Note: the PDK is modified. The flow below ran on ASAP7 with modified .lib files, in which the cells' delays, pin capacitances and power were randomly rescaled. The results are therefore not those of the original ASAP7. The other PDK files (.lef, .gds, wire RC) are unchanged.

==> src/rtl/stage_sequencer_pkg.sv <==
// Shared constants for the multicycle stage sequencer: MIPS32 opcode/funct
// values, FSM states and the latched stage footprint.
package stage_sequencer_pkg;

    localparam int unsigned OP_WIDTH = 6;

    localparam logic [OP_WIDTH-1:0] R_TYPE    = 6'h00;
    localparam logic [OP_WIDTH-1:0] BGEZ_BLTZ = 6'h01;
    localparam logic [OP_WIDTH-1:0] J         = 6'h02;
    localparam logic [OP_WIDTH-1:0] JAL       = 6'h03;
    localparam logic [OP_WIDTH-1:0] BEQ       = 6'h04;
    localparam logic [OP_WIDTH-1:0] BNE       = 6'h05;
    localparam logic [OP_WIDTH-1:0] BLEZ      = 6'h06;
    localparam logic [OP_WIDTH-1:0] BGTZ      = 6'h07;
    localparam logic [OP_WIDTH-1:0] ADDI      = 6'h08;
    localparam logic [OP_WIDTH-1:0] ADDIU     = 6'h09;
    localparam logic [OP_WIDTH-1:0] SLTI      = 6'h0A;
    localparam logic [OP_WIDTH-1:0] SLTIU     = 6'h0B;
    localparam logic [OP_WIDTH-1:0] ANDI      = 6'h0C;
    localparam logic [OP_WIDTH-1:0] ORI       = 6'h0D;
    localparam logic [OP_WIDTH-1:0] XORI      = 6'h0E;
    localparam logic [OP_WIDTH-1:0] LUI       = 6'h0F;
    localparam logic [OP_WIDTH-1:0] LB        = 6'h20;
    localparam logic [OP_WIDTH-1:0] LH        = 6'h21;
    localparam logic [OP_WIDTH-1:0] LW        = 6'h23;
    localparam logic [OP_WIDTH-1:0] LBU       = 6'h24;
    localparam logic [OP_WIDTH-1:0] LHU       = 6'h25;
    localparam logic [OP_WIDTH-1:0] SB        = 6'h28;
    localparam logic [OP_WIDTH-1:0] SH        = 6'h29;
    localparam logic [OP_WIDTH-1:0] SW        = 6'h2B;

    localparam logic [5:0] JR = 6'h08;

    typedef enum logic [2:0] {
        S_IF,
        S_ID,
        S_EX,
        S_MEM,
        S_WB,
        S_HALT
    } state_e;

    // Field order fixes the footprint bit positions: ex=3, mem=2, wb=1, illegal=0.
    typedef struct packed {
        logic ex;
        logic mem;
        logic wb;
        logic illegal;
    } footprint_t;

    function automatic state_e after_stage(footprint_t fp, state_e cur);
        state_e nxt;
        nxt = S_IF;
        case (cur)
            S_ID:    nxt = fp.ex ? S_EX : (fp.mem ? S_MEM : (fp.wb ? S_WB : S_IF));
            S_EX:    nxt = fp.mem ? S_MEM : (fp.wb ? S_WB : S_IF);
            S_MEM:   nxt = fp.wb ? S_WB : S_IF;
            default: nxt = S_IF;
        endcase
        return nxt;
    endfunction

endpackage

==> src/rtl/stage_sequencer_footprint_decode.sv <==
// Combinational opcode/funct to stage footprint decode; unknown opcodes map
// to an empty footprint flagged illegal.
module footprint_decode
    import stage_sequencer_pkg::*;
(
    input  logic [OP_WIDTH-1:0] op_code_i,
    input  logic [5:0]          funct_i,
    output footprint_t          fp_o
);

    always_comb begin
        fp_o = '0;
        case (op_code_i)
            R_TYPE: begin
                fp_o.ex = 1'b1;
                fp_o.wb = (funct_i != JR);
            end
            ADDI, ADDIU, SLTI, SLTIU, ANDI, ORI, XORI, LUI, JAL: begin
                fp_o.ex = 1'b1;
                fp_o.wb = 1'b1;
            end
            LB, LBU, LH, LHU, LW: begin
                fp_o.ex  = 1'b1;
                fp_o.mem = 1'b1;
                fp_o.wb  = 1'b1;
            end
            SB, SH, SW: begin
                fp_o.ex  = 1'b1;
                fp_o.mem = 1'b1;
            end
            BEQ, BNE, BLEZ, BGTZ, BGEZ_BLTZ, J: begin
                fp_o.ex = 1'b1;
            end
            default: fp_o.illegal = 1'b1;
        endcase
    end

endmodule

==> src/rtl/stage_sequencer.sv <==
// Multicycle IF/ID/EX/MEM/WB control sequencer with one commit strobe per
// executed stage and a retired-instruction counter.
module stage_sequencer
    import stage_sequencer_pkg::*;
#(
    parameter int unsigned CNT_W = 32
) (
    input  logic                clk,
    input  logic                rst,
    input  logic [OP_WIDTH-1:0] op_code,
    input  logic [5:0]          funct,
    input  logic                mem_ready,
    input  logic                halt,
    output logic                if_en,
    output logic                id_en,
    output logic                ex_en,
    output logic                mem_en,
    output logic                wb_en,
    output logic                mem_req,
    output logic                instr_done,
    output logic                illegal_op,
    output logic                halted,
    output logic [CNT_W-1:0]    retired
);

    state_e           state_q, state_d;
    footprint_t       fp_q, fp_d, fp_dec;
    logic [CNT_W-1:0] retired_q, retired_d;

    footprint_decode u_decode (
        .op_code_i (op_code),
        .funct_i   (funct),
        .fp_o      (fp_dec)
    );

    always_ff @(posedge clk or negedge rst) begin
        if (!rst) begin
            state_q   <= S_IF;
            fp_q      <= '0;
            retired_q <= '0;
        end else begin
            state_q   <= state_d;
            fp_q      <= fp_d;
            retired_q <= retired_d;
        end
    end

    always_comb begin
        state_d    = state_q;
        fp_d       = fp_q;
        if_en      = 1'b0;
        id_en      = 1'b0;
        ex_en      = 1'b0;
        mem_en     = 1'b0;
        wb_en      = 1'b0;
        mem_req    = 1'b0;
        instr_done = 1'b0;
        illegal_op = 1'b0;
        halted     = 1'b0;
        unique case (state_q)
            S_IF: begin
                if (halt) begin
                    state_d = S_HALT;
                end else begin
                    // IF outputs are gated by rst so they drop while reset is held.
                    mem_req = rst;
                    if (mem_ready) begin
                        if_en   = rst;
                        fp_d    = fp_dec;
                        state_d = S_ID;
                    end
                end
            end
            S_ID: begin
                id_en      = 1'b1;
                illegal_op = fp_q.illegal;
                state_d    = after_stage(fp_q, S_ID);
                instr_done = (state_d == S_IF);
            end
            S_EX: begin
                ex_en      = 1'b1;
                state_d    = after_stage(fp_q, S_EX);
                instr_done = (state_d == S_IF);
            end
            S_MEM: begin
                mem_req = 1'b1;
                if (mem_ready) begin
                    mem_en     = 1'b1;
                    state_d    = after_stage(fp_q, S_MEM);
                    instr_done = (state_d == S_IF);
                end
            end
            S_WB: begin
                wb_en      = 1'b1;
                instr_done = 1'b1;
                state_d    = S_IF;
            end
            S_HALT: begin
                halted = 1'b1;
                if (!halt) state_d = S_IF;
            end
            default: state_d = S_IF;
        endcase
        retired_d = retired_q + CNT_W'(instr_done);
    end

    assign retired = retired_q;

endmodule

==> config.mk <==
export PLATFORM = asap7
export DESIGN_NAME = stage_sequencer
export DESIGN_NICKNAME = d
export VERILOG_FILES = /design/src/rtl/stage_sequencer_pkg.sv /design/src/rtl/stage_sequencer_footprint_decode.sv /design/src/rtl/stage_sequencer.sv
export SDC_FILE = /design/constraint.sdc
export NUM_CORES = 1
export LEC_CHECK = 0
export CAP_MARGIN = 30
export CORE_ASPECT_RATIO = 1.4
export CORE_MARGIN = 1
export CORE_UTILIZATION = 40
export CORNER = TC
export CTS_CLUSTER_DIAMETER = 40
export DETAILED_ROUTE_END_ITERATION = 12
export DONT_BUFFER_PORTS = 1
export GPL_ROUTABILITY_DRIVEN = 0
export GPL_TIMING_DRIVEN = 0
export PLACE_DENSITY = 0.57
export SYNTH_ARGS = -nofsm -noshare
export SYNTH_HDL_FRONTEND = slang
export SYNTH_HIERARCHICAL = 1
export SYNTH_MINIMUM_KEEP_SIZE = 0
export SYNTH_SLANG_ARGS = --single-unit
export TC_NLDM_LIB_FILES = /design/modified/asap7sc7p5t_AO_RVT_TT_nldm_211120.lib /design/modified/asap7sc7p5t_INVBUF_RVT_TT_nldm_220122.lib /design/modified/asap7sc7p5t_OA_RVT_TT_nldm_211120.lib /design/modified/asap7sc7p5t_SIMPLE_RVT_TT_nldm_211120.lib /design/modified/asap7sc7p5t_SEQ_RVT_TT_nldm_220123.lib
==> constraint.sdc <==
# times in ps, capacitances in fF
create_clock -name clk -period 410 [get_ports clk]
set_clock_uncertainty 10 [all_clocks]
set_input_delay 20.5 -clock clk [delete_from_list [all_inputs] [get_ports clk]]
set_output_delay 20.5 -clock clk [all_outputs]
set_load 2 [all_outputs]
==> asap7_excerpts/config.mk <==
# Excerpt of asap7/config.mk
# The design's config.mk overrides what is set with ?=.
export DONT_USE_CELLS          = *x1p*_ASAP7* *xp*_ASAP7*
export DONT_USE_CELLS          += SDF* ICG*
export MIN_ROUTING_LAYER       ?= M2
export MIN_CLK_ROUTING_LAYER   ?= M4
export MAX_ROUTING_LAYER       ?= M7
==> asap7_excerpts/tech.lef <==
# Excerpt of asap7/lef/asap7_tech_1x_201209.lef
LAYER M1
  TYPE ROUTING ;
  DIRECTION VERTICAL ;
  PITCH 0.036 ;
  WIDTH 0.018 ;
END M1
LAYER M2
  TYPE ROUTING ;
  DIRECTION HORIZONTAL ;
  WIDTH 0.018 ;
  PITCH 0.045 0.036 ;
END M2
LAYER M3
  TYPE ROUTING ;
  DIRECTION VERTICAL ;
  PITCH 0.036 ;
  WIDTH 0.018 ;
END M3
LAYER M4
  TYPE ROUTING ;
  DIRECTION HORIZONTAL ;
  PITCH 0.048 ;
  WIDTH 0.024 ;
END M4
LAYER M5
  TYPE ROUTING ;
  DIRECTION VERTICAL ;
  PITCH 0.048 ;
  WIDTH 0.024 ;
END M5
LAYER M6
  TYPE ROUTING ;
  DIRECTION HORIZONTAL ;
  PITCH 0.064 ;
  WIDTH 0.032 ;
END M6
LAYER M7
  TYPE ROUTING ;
  DIRECTION VERTICAL ;
  PITCH 0.064 ;
  WIDTH 0.032 ;
  TYPE ROUTING ;
  DIRECTION VERTICAL ;
END M7
# Excerpt of asap7/lef/asap7sc7p5t_28_R_1x_220121a.lef
SITE asap7sc7p5t
  CLASS CORE ;
  SIZE 0.054 BY 0.270 ;
END asap7sc7p5t
==> asap7_excerpts/setRC.tcl <==
# Excerpt of asap7/setRC.tcl
# kohm/um and fF/um, for estimates until the routed wires are extracted.
set_layer_rc -layer M2 -resistance 4.62311E-02 -capacitance 1.84542E-01
set_layer_rc -layer M3 -resistance 3.63251E-02 -capacitance 1.53955E-01
set_layer_rc -layer M4 -resistance 2.03083E-02 -capacitance 1.89434E-01
set_layer_rc -layer M5 -resistance 1.93005E-02 -capacitance 1.71593E-01
set_layer_rc -layer M6 -resistance 1.18619E-02 -capacitance 1.76146E-01
set_layer_rc -layer M7 -resistance 1.25311E-02 -capacitance 1.47030E-01
set_wire_rc -signal -resistance 3.23151E-02 -capacitance 1.73323E-01
set_wire_rc -clock -resistance 5.13971E-02 -capacitance 1.44549E-01
==> asap7_excerpts/modified/cells.lib <==
/* modified .lib: these are not the original PDK's values */
/* An excerpt, not the whole library; the values are the modified ones that the flow read. It holds,
   for a selection of cell families, the type with the most total area after synthesis. It also
   covers part of the worst setup path after synthesis. Delay tables are given for some arcs of that
   path, cut to the rows and columns near its slews and loads. Where several tables fit an arc's
   edges, the slowest sets its delay; tables that set no delay on this path are left out. The other
   tables are samples, cut to their first index points. All files have the units and conditions of
   the first. Everything else is left out. */
/* /design/modified/asap7sc7p5t_AO_RVT_TT_nldm_211120.lib (modified) */
library (asap7sc7p5t_AO_RVT_TT_nldm_211120) {
  delay_model : table_lookup;
  capacitive_load_unit (1,ff);
  leakage_power_unit : "1pW";
  time_unit : "1ps";
  voltage_unit : "1V";
  nom_voltage : 0.7;
  lu_table_template (delay_template_7x7_x1) {
    variable_1 : input_net_transition;
    variable_2 : total_output_net_capacitance;
  }
  cell (AO21x1_ASAP7_75t_R) {
    area : 0.08748;
    leakage_power () {
      value : 148.026;
    }
    pin (Y) {
      direction : output;
      function : "(A1 * A2) + (B)";
      max_capacitance : 46.08;
      timing () {
        related_pin : "A1";
        timing_sense : positive_unate;
        timing_type : combinational;
        cell_rise (delay_template_7x7_x1) {
          index_1 ("5, 10, 20");
          index_2 ("0.72, 1.44");
          values ( \
            "18.1748, 21.742", \
            "19.3824, 22.9479", \
            "21.6008, 25.17" \
          );
        }
      }
    }
    pin (A1) {
      direction : input;
      capacitance : 0.422579;
    }
    pin (A2) {
      direction : input;
      capacitance : 0.433215;
    }
    pin (B) {
      direction : input;
      capacitance : 0.43376;
    }
  }
}
/* /design/modified/asap7sc7p5t_INVBUF_RVT_TT_nldm_220122.lib (modified) */
library (asap7sc7p5t_INVBUF_RVT_TT_nldm_211120) {
  lu_table_template (delay_template_7x7_x1) {
    variable_1 : input_net_transition;
    variable_2 : total_output_net_capacitance;
  }
  power_lut_template (power_template_7x7_x1) {
    variable_1 : input_transition_time;
    variable_2 : total_output_net_capacitance;
  }
  cell (BUFx2_ASAP7_75t_R) {
    area : 0.0729;
    leakage_power () {
      value : 140.519;
    }
    pin (Y) {
      direction : output;
      function : "A";
      max_capacitance : 92.16;
      timing () {
        related_pin : "A";
        timing_sense : positive_unate;
        timing_type : combinational;
        cell_rise (delay_template_7x7_x1) {
          index_1 ("5, 10, 20");
          index_2 ("1.44, 2.88");
          values ( \
            "16.1108, 19.265", \
            "17.8019, 20.8899", \
            "20.8752, 23.9841" \
          );
        }
      }
    }
    pin (A) {
      direction : input;
      capacitance : 0.550307;
    }
  }
  cell (INVx1_ASAP7_75t_R) {
    area : 0.04374;
    leakage_power () {
      value : 50.6472;
    }
    pin (Y) {
      direction : output;
      function : "!A";
      max_capacitance : 46.08;
      timing () {
        related_pin : "A";
        timing_sense : negative_unate;
        timing_type : combinational;
        cell_rise (delay_template_7x7_x1) {
          index_1 ("5, 10");
          index_2 ("0.72, 1.44");
          values ( \
            "6.07829, 8.6603", \
            "7.65544, 10.222" \
          );
        }
      }
      internal_power () {
        related_pin : "A";
        rise_power (power_template_7x7_x1) {
          index_1 ("5, 10");
          index_2 ("0.72, 1.44, 2.88");
          values ( \
            "0.137381, 0.140975, 0.143404", \
            "0.131348, 0.134739, 0.135777" \
          );
        }
      }
    }
    pin (A) {
      direction : input;
      capacitance : 0.663323;
    }
  }
}
/* /design/modified/asap7sc7p5t_OA_RVT_TT_nldm_211120.lib (modified) */
library (asap7sc7p5t_OA_RVT_TT_nldm_211120) {
  lu_table_template (delay_template_7x7_x1) {
    variable_1 : input_net_transition;
    variable_2 : total_output_net_capacitance;
  }
  cell (OA21x2_ASAP7_75t_R) {
    area : 0.10206;
    leakage_power () {
      value : 202.717;
    }
    pin (Y) {
      direction : output;
      function : "(A1 * B) + (A2 * B)";
      max_capacitance : 92.16;
      timing () {
        related_pin : "A1";
        timing_sense : positive_unate;
        timing_type : combinational;
        cell_rise (delay_template_7x7_x1) {
          index_1 ("5, 10");
          index_2 ("1.44, 2.88");
          values ( \
            "33.6558, 39.5403", \
            "36.0826, 41.963" \
          );
        }
      }
    }
    pin (A1) {
      direction : input;
      capacitance : 0.538043;
    }
    pin (A2) {
      direction : input;
      capacitance : 0.567344;
    }
    pin (B) {
      direction : input;
      capacitance : 0.555474;
    }
  }
}
/* /design/modified/asap7sc7p5t_SIMPLE_RVT_TT_nldm_211120.lib (modified) */
library (asap7sc7p5t_SIMPLE_RVT_TT_nldm_211120) {
  lu_table_template (delay_template_7x7_x1) {
    variable_1 : input_net_transition;
    variable_2 : total_output_net_capacitance;
  }
  power_lut_template (power_template_7x7_x1) {
    variable_1 : input_transition_time;
    variable_2 : total_output_net_capacitance;
  }
  cell (AND4x1_ASAP7_75t_R) {
    area : 0.10206;
    leakage_power () {
      value : 104.104;
    }
    pin (Y) {
      direction : output;
      function : "(A * B * C * D)";
      max_capacitance : 46.08;
      timing () {
        related_pin : "A";
        timing_sense : positive_unate;
        timing_type : combinational;
        cell_rise (delay_template_7x7_x1) {
          index_1 ("5, 10, 20");
          index_2 ("0.72, 1.44");
          values ( \
            "25.0954, 29.0261", \
            "26.171, 30.1353", \
            "28.661, 32.5876" \
          );
        }
      }
    }
    pin (A) {
      direction : input;
      capacitance : 0.535158;
    }
    pin (B) {
      direction : input;
      capacitance : 0.497269;
    }
    pin (C) {
      direction : input;
      capacitance : 0.494374;
    }
    pin (D) {
      direction : input;
      capacitance : 0.511001;
    }
  }
  cell (NAND2x1_ASAP7_75t_R) {
    area : 0.08748;
    leakage_power () {
      value : 97.622;
    }
    pin (Y) {
      direction : output;
      function : "(!A) + (!B)";
      max_capacitance : 46.08;
      timing () {
        related_pin : "A";
        timing_sense : negative_unate;
        timing_type : combinational;
        cell_rise (delay_template_7x7_x1) {
          index_1 ("5, 10, 20");
          index_2 ("0.72, 1.44, 2.88");
          values ( \
            "8.82053, 11.3401, 16.2544", \
            "10.2786, 12.8809, 17.7788", \
            "13.3881, 15.9413, 20.8999" \
          );
        }
      }
    }
    pin (A) {
      direction : input;
      capacitance : 1.00008;
    }
    pin (B) {
      direction : input;
      capacitance : 1.00023;
    }
  }
  cell (NOR2x1_ASAP7_75t_R) {
    area : 0.08748;
    leakage_power () {
      value : 86.1659;
    }
    pin (Y) {
      direction : output;
      function : "(!A * !B)";
      max_capacitance : 46.08;
      timing () {
        related_pin : "A";
        timing_sense : negative_unate;
        timing_type : combinational;
        cell_rise (delay_template_7x7_x1) {
          index_1 ("5, 10");
          index_2 ("0.72, 1.44, 2.88");
          values ( \
            "8.9263, 11.6247, 16.9406", \
            "10.3724, 13.0921, 18.4357" \
          );
        }
      }
    }
    pin (A) {
      direction : input;
      capacitance : 0.741006;
    }
    pin (B) {
      direction : input;
      capacitance : 0.752713;
    }
  }
  cell (OR3x1_ASAP7_75t_R) {
    area : 0.08748;
    leakage_power () {
      value : 96.8108;
    }
    pin (Y) {
      direction : output;
      function : "(A) + (B) + (C)";
      max_capacitance : 46.08;
      timing () {
        related_pin : "A";
        timing_sense : positive_unate;
        timing_type : combinational;
        cell_fall (delay_template_7x7_x1) {
          index_1 ("40, 80");
          index_2 ("0.72, 1.44, 2.88");
          values ( \
            "44.2614, 48.8832, 56.4151", \
            "54.5533, 59.285, 67.0299" \
          );
        }
      }
    }
    pin (A) {
      direction : input;
      capacitance : 0.514613;
    }
    pin (B) {
      direction : input;
      capacitance : 0.481164;
    }
    pin (C) {
      direction : input;
      capacitance : 0.481413;
    }
  }
  cell (OR4x1_ASAP7_75t_R) {
    area : 0.10206;
    pin (Y) {
      direction : output;
      function : "(A) + (B) + (C) + (D)";
      max_capacitance : 46.08;
      timing () {
        related_pin : "D";
        timing_sense : positive_unate;
        timing_type : combinational;
        cell_fall (delay_template_7x7_x1) {
          index_1 ("10, 20, 40");
          index_2 ("0.72, 1.44");
          values ( \
            "47.4826, 52.5959", \
            "49.8317, 54.9714", \
            "54.1311, 59.2558" \
          );
        }
      }
    }
    pin (A) {
      direction : input;
      capacitance : 0.518672;
    }
    pin (B) {
      direction : input;
      capacitance : 0.480114;
    }
    pin (C) {
      direction : input;
      capacitance : 0.476566;
    }
    pin (D) {
      direction : input;
      capacitance : 0.493492;
    }
  }
  cell (OR5x1_ASAP7_75t_R) {
    area : 0.11664;
    pin (Y) {
      direction : output;
      function : "(A) + (B) + (C) + (D) + (E)";
      max_capacitance : 46.08;
      timing () {
        related_pin : "E";
        timing_sense : positive_unate;
        timing_type : combinational;
        cell_fall (delay_template_7x7_x1) {
          index_1 ("10, 20, 40");
          index_2 ("0.72, 1.44, 2.88");
          values ( \
            "58.6279, 64.3243, 73.5045", \
            "61.0026, 66.7055, 75.8782", \
            "65.0732, 70.7934, 79.953" \
          );
        }
      }
    }
    pin (A) {
      direction : input;
      capacitance : 0.449495;
    }
    pin (B) {
      direction : input;
      capacitance : 0.40861;
    }
    pin (C) {
      direction : input;
      capacitance : 0.407165;
    }
    pin (D) {
      direction : input;
      capacitance : 0.407713;
    }
    pin (E) {
      direction : input;
      capacitance : 0.440171;
    }
  }
  cell (TIEHIx1_ASAP7_75t_R) {
    area : 0.04374;
    leakage_power () {
      value : 0.613783;
    }
    pin (H) {
      direction : output;
      function : "1";
    }
  }
  cell (XNOR2x1_ASAP7_75t_R) {
    area : 0.17496;
    pin (Y) {
      direction : output;
      function : "(A * B) + (!A * !B)";
      max_capacitance : 46.08;
      timing () {
        related_pin : "B";
        timing_sense : negative_unate;
        timing_type : combinational;
        when : "!A";
        cell_rise (delay_template_7x7_x1) {
          index_1 ("20, 40");
          index_2 ("0.72, 1.44, 2.88");
          values ( \
            "12.5759, 15.3888, 20.5138", \
            "15.791, 19.132, 25.0448" \
          );
        }
      }
    }
    pin (A) {
      direction : input;
      capacitance : 1.64112;
    }
    pin (B) {
      direction : input;
      capacitance : 1.63766;
    }
  }
  cell (XNOR2x2_ASAP7_75t_R) {
    area : 0.16038;
    leakage_power () {
      value : 196.326;
    }
    pin (Y) {
      direction : output;
      function : "(A * B) + (!A * !B)";
      max_capacitance : 92.16;
      internal_power () {
        related_pin : "B";
        when : "!A";
        rise_power (power_template_7x7_x1) {
          index_1 ("5, 10, 20");
          index_2 ("1.44, 2.88");
          values ( \
            "0.475, 0.482603", \
            "0.47116, 0.478448", \
            "0.465505, 0.472793" \
          );
        }
      }
    }
    pin (A) {
      direction : input;
      capacitance : 1.05047;
    }
    pin (B) {
      direction : input;
      capacitance : 1.01558;
    }
  }
}
/* /design/modified/asap7sc7p5t_SEQ_RVT_TT_nldm_220123.lib (modified) */
library (asap7sc7p5t_SEQ_RVT_TT_nldm_220123) {
  lu_table_template (delay_template_7x7) {
    variable_1 : input_net_transition;
    variable_2 : total_output_net_capacitance;
  }
  power_lut_template (passive_power_template_7x1) {
    variable_1 : input_transition_time;
  }
  cell (DFFASRHQNx1_ASAP7_75t_R) {
    area : 0.37908;
    leakage_power () {
      value : 187.561;
    }
    pin (QN) {
      direction : output;
      function : "IQN";
      max_capacitance : 46.08;
      timing () {
        related_pin : "CLK";
        timing_sense : non_unate;
        timing_type : rising_edge;
        cell_fall (delay_template_7x7) {
          index_1 ("5, 10, 20");
          index_2 ("2.88, 5.76, 11.52");
          values ( \
            "87.3809, 104.839, 132.938", \
            "89.629, 107.087, 135.192", \
            "93.9981, 111.459, 139.567" \
          );
        }
      }
    }
    pin (CLK) {
      direction : input;
      capacitance : 0.476786;
      internal_power () {
        when : "(!D * !RESETN * !SETN * !QN)";
        rise_power (passive_power_template_7x1) {
          index_1 ("5, 10, 20");
          values ( \
            "0.264344, 0.261467, 0.256636" \
          );
        }
      }
    }
    pin (D) {
      direction : input;
      capacitance : 0.578529;
    }
    pin (RESETN) {
      direction : input;
      capacitance : 0.761984;
    }
    pin (SETN) {
      direction : input;
      capacitance : 1.11183;
    }
    ff (IQN,IQNN) {
      clear : "!SETN";
      clocked_on : "CLK";
      next_state : "!D";
      preset : "!RESETN";
    }
  }
}
(results with the modified .lib)
* Word-level counts from Yosys, hierarchy flattened
Cells that the tools add are included.
** Word-level totals
- Bits in registers :: 39
- Word-level logic and storage cells :: 76
- Input bits :: 16
- Output and inout port bits :: 41
** Operators by class
- Reduce and logical (&&, ||, !) cells :: 10
- Multiplexer cells :: 26
- Eq/ne operators :: 32
- $add $sub $neg :: 1
- Bitwise operators :: 1
** Operator list (number)
- equality test 6 x 4 -> 1 bit (second input constant) :: 8
- equality test 6 bit (second input constant) :: 8
- adder 32 x 1 -> 32 bit :: 1
- equality test 6 x 3 -> 1 bit (second input constant) :: 4
- OR reduction 24 bit :: 1
- 2-to-1 mux 3 bit :: 7
- 2-to-1 mux 1 bit :: 15
- case mux 3 bit (5 select lines) :: 1
- OR reduction 14 bit :: 1
- equality test 6 x 2 -> 1 bit (second input constant) :: 2
- logical NOT 3 bit :: 4
- OR reduction 8 bit :: 1
- equality test 3 x 2 -> 1 bit (second input constant) :: 2
- equality test 3 bit (second input constant) :: 2
- equality test 6 x 1 -> 1 bit (second input constant) :: 1
- logical NOT 6 bit :: 1
- inequality test 6 x 4 -> 1 bit (second input constant) :: 1
- AND reduction 3 bit :: 2
- inequality test 2 bit (second input constant) :: 2
- case mux 1 bit (2 select lines) :: 2
- case mux 1 bit (4 select lines) :: 1
- equality test 3 x 1 -> 1 bit (second input constant) :: 1
- inequality test 3 bit (second input constant) :: 1
- NOT 1 bit :: 1

* Longest topological paths before layout
- Depth in word-level cells :: 6
- Mapped depth :: 8
- Mapped depth without buffers :: 6

* Modules after synthesis
The synthesis kept the hierarchy.
** By module, submodules not included
- stage_sequencer :: cells an instance 231, area an instance 32.892 µm², sequential area each 14.784 µm², instances 1
- footprint_decode :: cells an instance 26, area an instance 2.304 µm², sequential area each 0.000 µm², instances 1

* Worst setup path before layout
Ideal clock, no wire load.
- Path type :: reg2reg
- Start :: register retired_q[15], in the netlist retired[15]
- End :: register retired_q[28], in the netlist retired[28]
- Library setup time :: 32.2 ps
- Setup slack :: -3.3 ps
- Data required time :: 367.8 ps
- Arrival time :: 371.1 ps
- Buffers on the path :: 0
- Period minus slack after synthesis :: 413.3 ps
- Cell stages (with the launch flop) :: 7
- Cells stage by stage :: DFFASRHQNx1 > OR3x1 > OR4x1 > OR2x2 > OR5x1 > OR5x1 > XNOR2x1
** Between the ends
- Longest elaborated chain between the ends :: 1
** RTL lines
- from (decl) :: line stage_sequencer.sv:28 : logic [CNT_W-1:0] retired_q, retired_d;
- from (signal assigned) :: line stage_sequencer.sv:44 : retired_q <= retired_d;
- adder 32 x 1 -> 32 bit :: line stage_sequencer.sv:104 : retired_d = retired_q + CNT_W'(instr_done);
- net retired_d[28] :: line stage_sequencer.sv:28
The timed path passes the listed nets, and every way through them passes these cells.
A chain may end at the register's enable or synchronous reset.

* Worst setup path after layout
- Start :: register retired_q[16], in the netlist retired[16]
- End :: register retired_q[26], in the netlist retired[26]
The elaborated chain is that of the path after synthesis.

* Use of the excerpt's cells after synthesis
** Instances and area
- DFFASRHQNx1 :: number 39, area 14.784 µm²
- XNOR2x2 :: number 26, area 4.170 µm²
- INVx1 :: number 48, area 2.100 µm²
- AND4x1 :: number 12, area 1.225 µm²
- NOR2x1 :: number 13, area 1.137 µm²
- OR3x1 :: number 13, area 1.137 µm²
- AO21x1 :: number 12, area 1.050 µm²
- NAND2x1 :: number 12, area 1.050 µm²
- OR5x1 :: number 9, area 1.050 µm²
- BUFx2 :: number 10, area 0.729 µm²
- OR4x1 :: number 7, area 0.714 µm²
- OA21x2 :: number 6, area 0.612 µm²
- XNOR2x1 :: number 3, area 0.525 µm²
- TIEHIx1 :: number 1, area 0.044 µm²
- types not in the excerpt (16) :: number 46, area 4.870 µm²
- all cells :: number 257, area 35.196 µm²

* Worst setup path after synthesis, arc by arc
Ideal clock, no wire load.
** Start of the path
- Path type :: reg2reg
- Launch clock arrival :: 0.0 ps
** Arc by arc
- DFFASRHQNx1 :: arc CLK to QN, edges rise to fall, input transition 0.0 ps, fanout 5, output load 3.48 fF, cell delay 88.8 ps
- OR3x1 :: arc A to Y, edges fall to fall, input transition 54.6 ps, fanout 1, output load 0.49 fF, cell delay 46.5 ps
- OR4x1 :: arc D to Y, edges fall to fall, input transition 14.6 ps, fanout 2, output load 0.94 fF, cell delay 50.2 ps
- OR2x2 :: arc B to Y, edges fall to fall, input transition 20.4 ps, fanout 3, output load 1.32 fF, cell delay 34.2 ps
- OR5x1 :: arc E to Y, edges fall to fall, input transition 14.1 ps, fanout 4, output load 1.80 fF, cell delay 67.6 ps
- OR5x1 :: arc E to Y, edges fall to fall, input transition 31.3 ps, fanout 1, output load 1.64 fF, cell delay 70.3 ps
- XNOR2x1 :: arc B to Y, edges fall to rise, input transition 29.4 ps, fanout 1, output load 0.58 fF, cell delay 13.5 ps
** At the end point
- Arrival time :: 371.1 ps
- Data required time :: 367.8 ps
- Setup slack :: -3.3 ps

(results with the modified .lib)
==> run metrics <==
fraction of layout instances using a drive strength above 1 0.252; Worst R2R Path Depth 6; count of endpoints failing hold in the final timing report 2; static leakage 0.0278 µW; most used cells in the layout excluding fill and tap cells 48 x INVx1, 39 x DFFASRHQNx1, 39 x TIEHIx1, 26 x XNOR2x2, 17 x BUFx2; final setup violation count 0; sum of net half-perimeters after detailed placement 520 µm; maximum single-stage delay on the critical path 90 ps; total non-filler cell area in the finished layout 40.9 µm²; switching power 143 µW; leading cell type in the layout, fill and taps excluded INVx1; post-synthesis to final-layout area growth 16.3%; wire length on M2 231 µm; violated checks negative hold slack; beginning of the worst register-to-register path retired[16]; Cells after Synth 257; Least-Margin Pin Slew 166 ps; post-synthesis register bit count 39; FF-to-FF End retired[26]; cell occurring most often along the worst timing path OR5x1; critical path cell sequence OR3x1 > OR4x1 > OR2x2 > OR5x1 > OR5x1 > XNOR2x1; width of the chip 9.93 µm; I/O Pins 57; worst slew slack as a fraction of its limit 0.482; data arrival time at the worst-slack endpoint 428 ps; Diodes inserted 0; number of remaining DRC errors 0; cts repair resizes 0; starting utilization of the core area 0.413; sum of buffers and inverters on the critical path 0; hold slack -0.607 ps; largest net degree at the start of global routing 40; Core ar. 85.1 µm²; clock insertion delay at the later pin of the skew report 54 ps; sequential share of power 0.378; minimum clock period after layout 406 ps; cell area after technology mapping 35.2 µm²; share of the clock period used by the worst path 0.990; Mean Syn Cell Area 0.137 µm²; sequential area share after synthesis 0.420; global-route wire length before repair 1.11 mm; starting DRC count in detailed routing 23; share of the synthesized area in the top cell type 0.420; Detail Route M4 WL 72 µm; run status complete, but fails checks; overall via count from detail_route 2,427; Largest delay share family, worst path simple AND/OR/NAND/NOR gates; max-cap check violation count 0; Internal Dissipation 244 µW; largest fanout on the critical path 4; Hold Path Class in2async; number of global-route vias before repair 2,263; TritonCTS clock tree done; number of core rows 40; detailed-router iteration count before antenna repair 4; overall overflow remaining after global route 0; placement-stage cell area 39.2 µm²; die footprint 130 µm²; slowest stage cell on the critical path DFFASRHQNx1; M3 wire len 375 µm; cts bufs inserted 5; Final Routed Wirelength 707 µm; Clk Tree Root Cell BUFx4; worst setup path category reg2reg; switching part of the total power 0.369; Max IR drop VDD 0.00250 V; register clock-pin slew on the reported worst setup and hold paths 25 ps; total negative setup slack 0 ps; combinational share of power 0.420; Pwr per Cell Area 9450 nW/µm²; area leader, netlist DFFASRHQNx1; achievable clock frequency 2460 MHz; H-tree depth 2; vias per cell 6.18; unrepaired setup endpoints after global routing true; overall global routing resource usage 0.0687; internal reg-to-reg setup slack 4 ps; Critical Path Start Type flop; clock group share of total power 0.203; Synth area leaders DFFASRHQNx1 42%, XNOR2x2 12%, INVx1 6.0%, AND4x1 3.5%, AND3x1 3.2%; die span in y 13.1 µm; clock sink count 39; count of warnings emitted by yosys 33; final antenna-violating net count 0; maximum count of clock buffers along a single path 2; total count of max-transition violations in the final report 0; Final nets 328; number of library cell types mapped by synthesis 30; average wire per standard cell 1.80 µm; Req. time, crit path 432 ps; kind of end point of the critical path flop; Port Buf Inserts 0
layer usage:
| metal | vias up | part of all wire | global-route usage |
|---|---|---|---|
| M5 | 0 | 0.040 | 0.0224 |
| M7 | - | 0 | 0 |
| M2 | 1362 | 0.33 | 0.130 |
| M3 | 117 | 0.53 | 0.150 |
| M6 | 0 | 0 | 0 |
| M1 | 918 | - | - |
| M4 | 30 | 0.10 | 0.0328 |
tightest hold or removal path: cells and delay by family:
kind / cells / cell delay [ps]
buf+inv: 3 / 98
power by group through the flow:
| stage | registers (µW) | logic [µW] | clock network, µW |
|---|---|---|---|
| 3_3_place_gp | 149 | 160 | 0 |
| 2_1_floorplan | 145 | 146 | 0 |
| 5_1_grt | 148 | 171 | 83.9 |
| 6_report | 146 | 162 | 78.4 |
| 4_1_cts | 146 | 164 | 80.6 |
| 3_5_place_dp | 149 | 160 | 0 |
cell usage after synthesis:
cell type / number
AND2x2: 10
AND3x1: 13
AND4x1: 12
AND5x1: 3
AO211x2: 1
AO21x1: 12
AO22x1: 1
AO32x1: 2
AOI211x1: 1
AOI21x1: 2
BUFx2: 10
BUFx3: 1
DFFASRHQNx1: 39
INVx1: 48
NAND2x1: 12
NOR2x1: 13
NOR3x1: 1
OA211x2: 1
OA21x2: 6
OAI21x1: 3
OAI22x1: 1
OR2x2: 4
OR2x6: 1
OR3x1: 13
OR4x1: 7
OR4x2: 1
OR5x1: 9
TIEHIx1: 1
XNOR2x1: 3
XNOR2x2: 26
how the worst max path moves through the flow:
stage | start | depth (start not counted) | end | slack, ps
global placement | retired[15] | 6 | retired[26] | -16
global route | retired[16] | 6 | retired[26] | -6
finish | retired[16] | 6 | retired[26] | 4
detailed placement | retired[15] | 6 | retired[26] | -16
CTS | retired[16] | 6 | retired[26] | 0.3
floorplan | retired[15] | 6 | retired[26] | 6
flip-flops by register name, summed over array words and instances (netlist names):
register / cells
retired: 32
state_q: 3
fp_q: 4
cells by family after synthesis:
kind of cell              after synthesis  share of synthesized area
other                                   1                    0.00124
buffers and inverters                  59                     0.0829
and+or+nand+nor                        99                      0.269
AOI/OAI and AO/OA                      30                     0.0932
DFF                                    39                      0.420
xor gates and xnor gates               29                      0.133
area by class of cell:
class | count | area, µm²
Multi-Input combinational cell | 158 | 17.5
Fill cell | 484 | 44.2
Timing Repair Buffer | 10 | 0.773
Clock buffer | 6 | 0.831
Inverter | 48 | 2.10
Sequential cell | 39 | 14.8
Tie cell | 39 | 1.71
Tap cell | 80 | 2.33
Buffer | 11 | 0.816
Clock inverter | 2 | 0.146
through the flow:
stage / setup WS, ps / power (µW) / hold WS (ps) / utilization / cells
floorplan: 5.60 / 292 / -17.0 / - / 295
global placement: -15.8 / 309 / -16.5 / 0.460 / 375
detailed placement: -16.0 / 310 / -16.5 / 0.460 / 375
CTS: 0.340 / 391 / 0.534 / 0.479 / 391
global route: -6.37 / 403 / 3.97 / 0.481 / 393
finish: 4.21 / 387 / -0.607 / 0.481 / 393
timing repair:
item | 4_1_cts | 5_1_grt
hold buffers | 6 | 1
setup endpoints to repair | 3 | 3
endpoints found under the hold margin | 42 | 1
setup buffers | 2 | 1
Power figures use the tool's default switching activity.
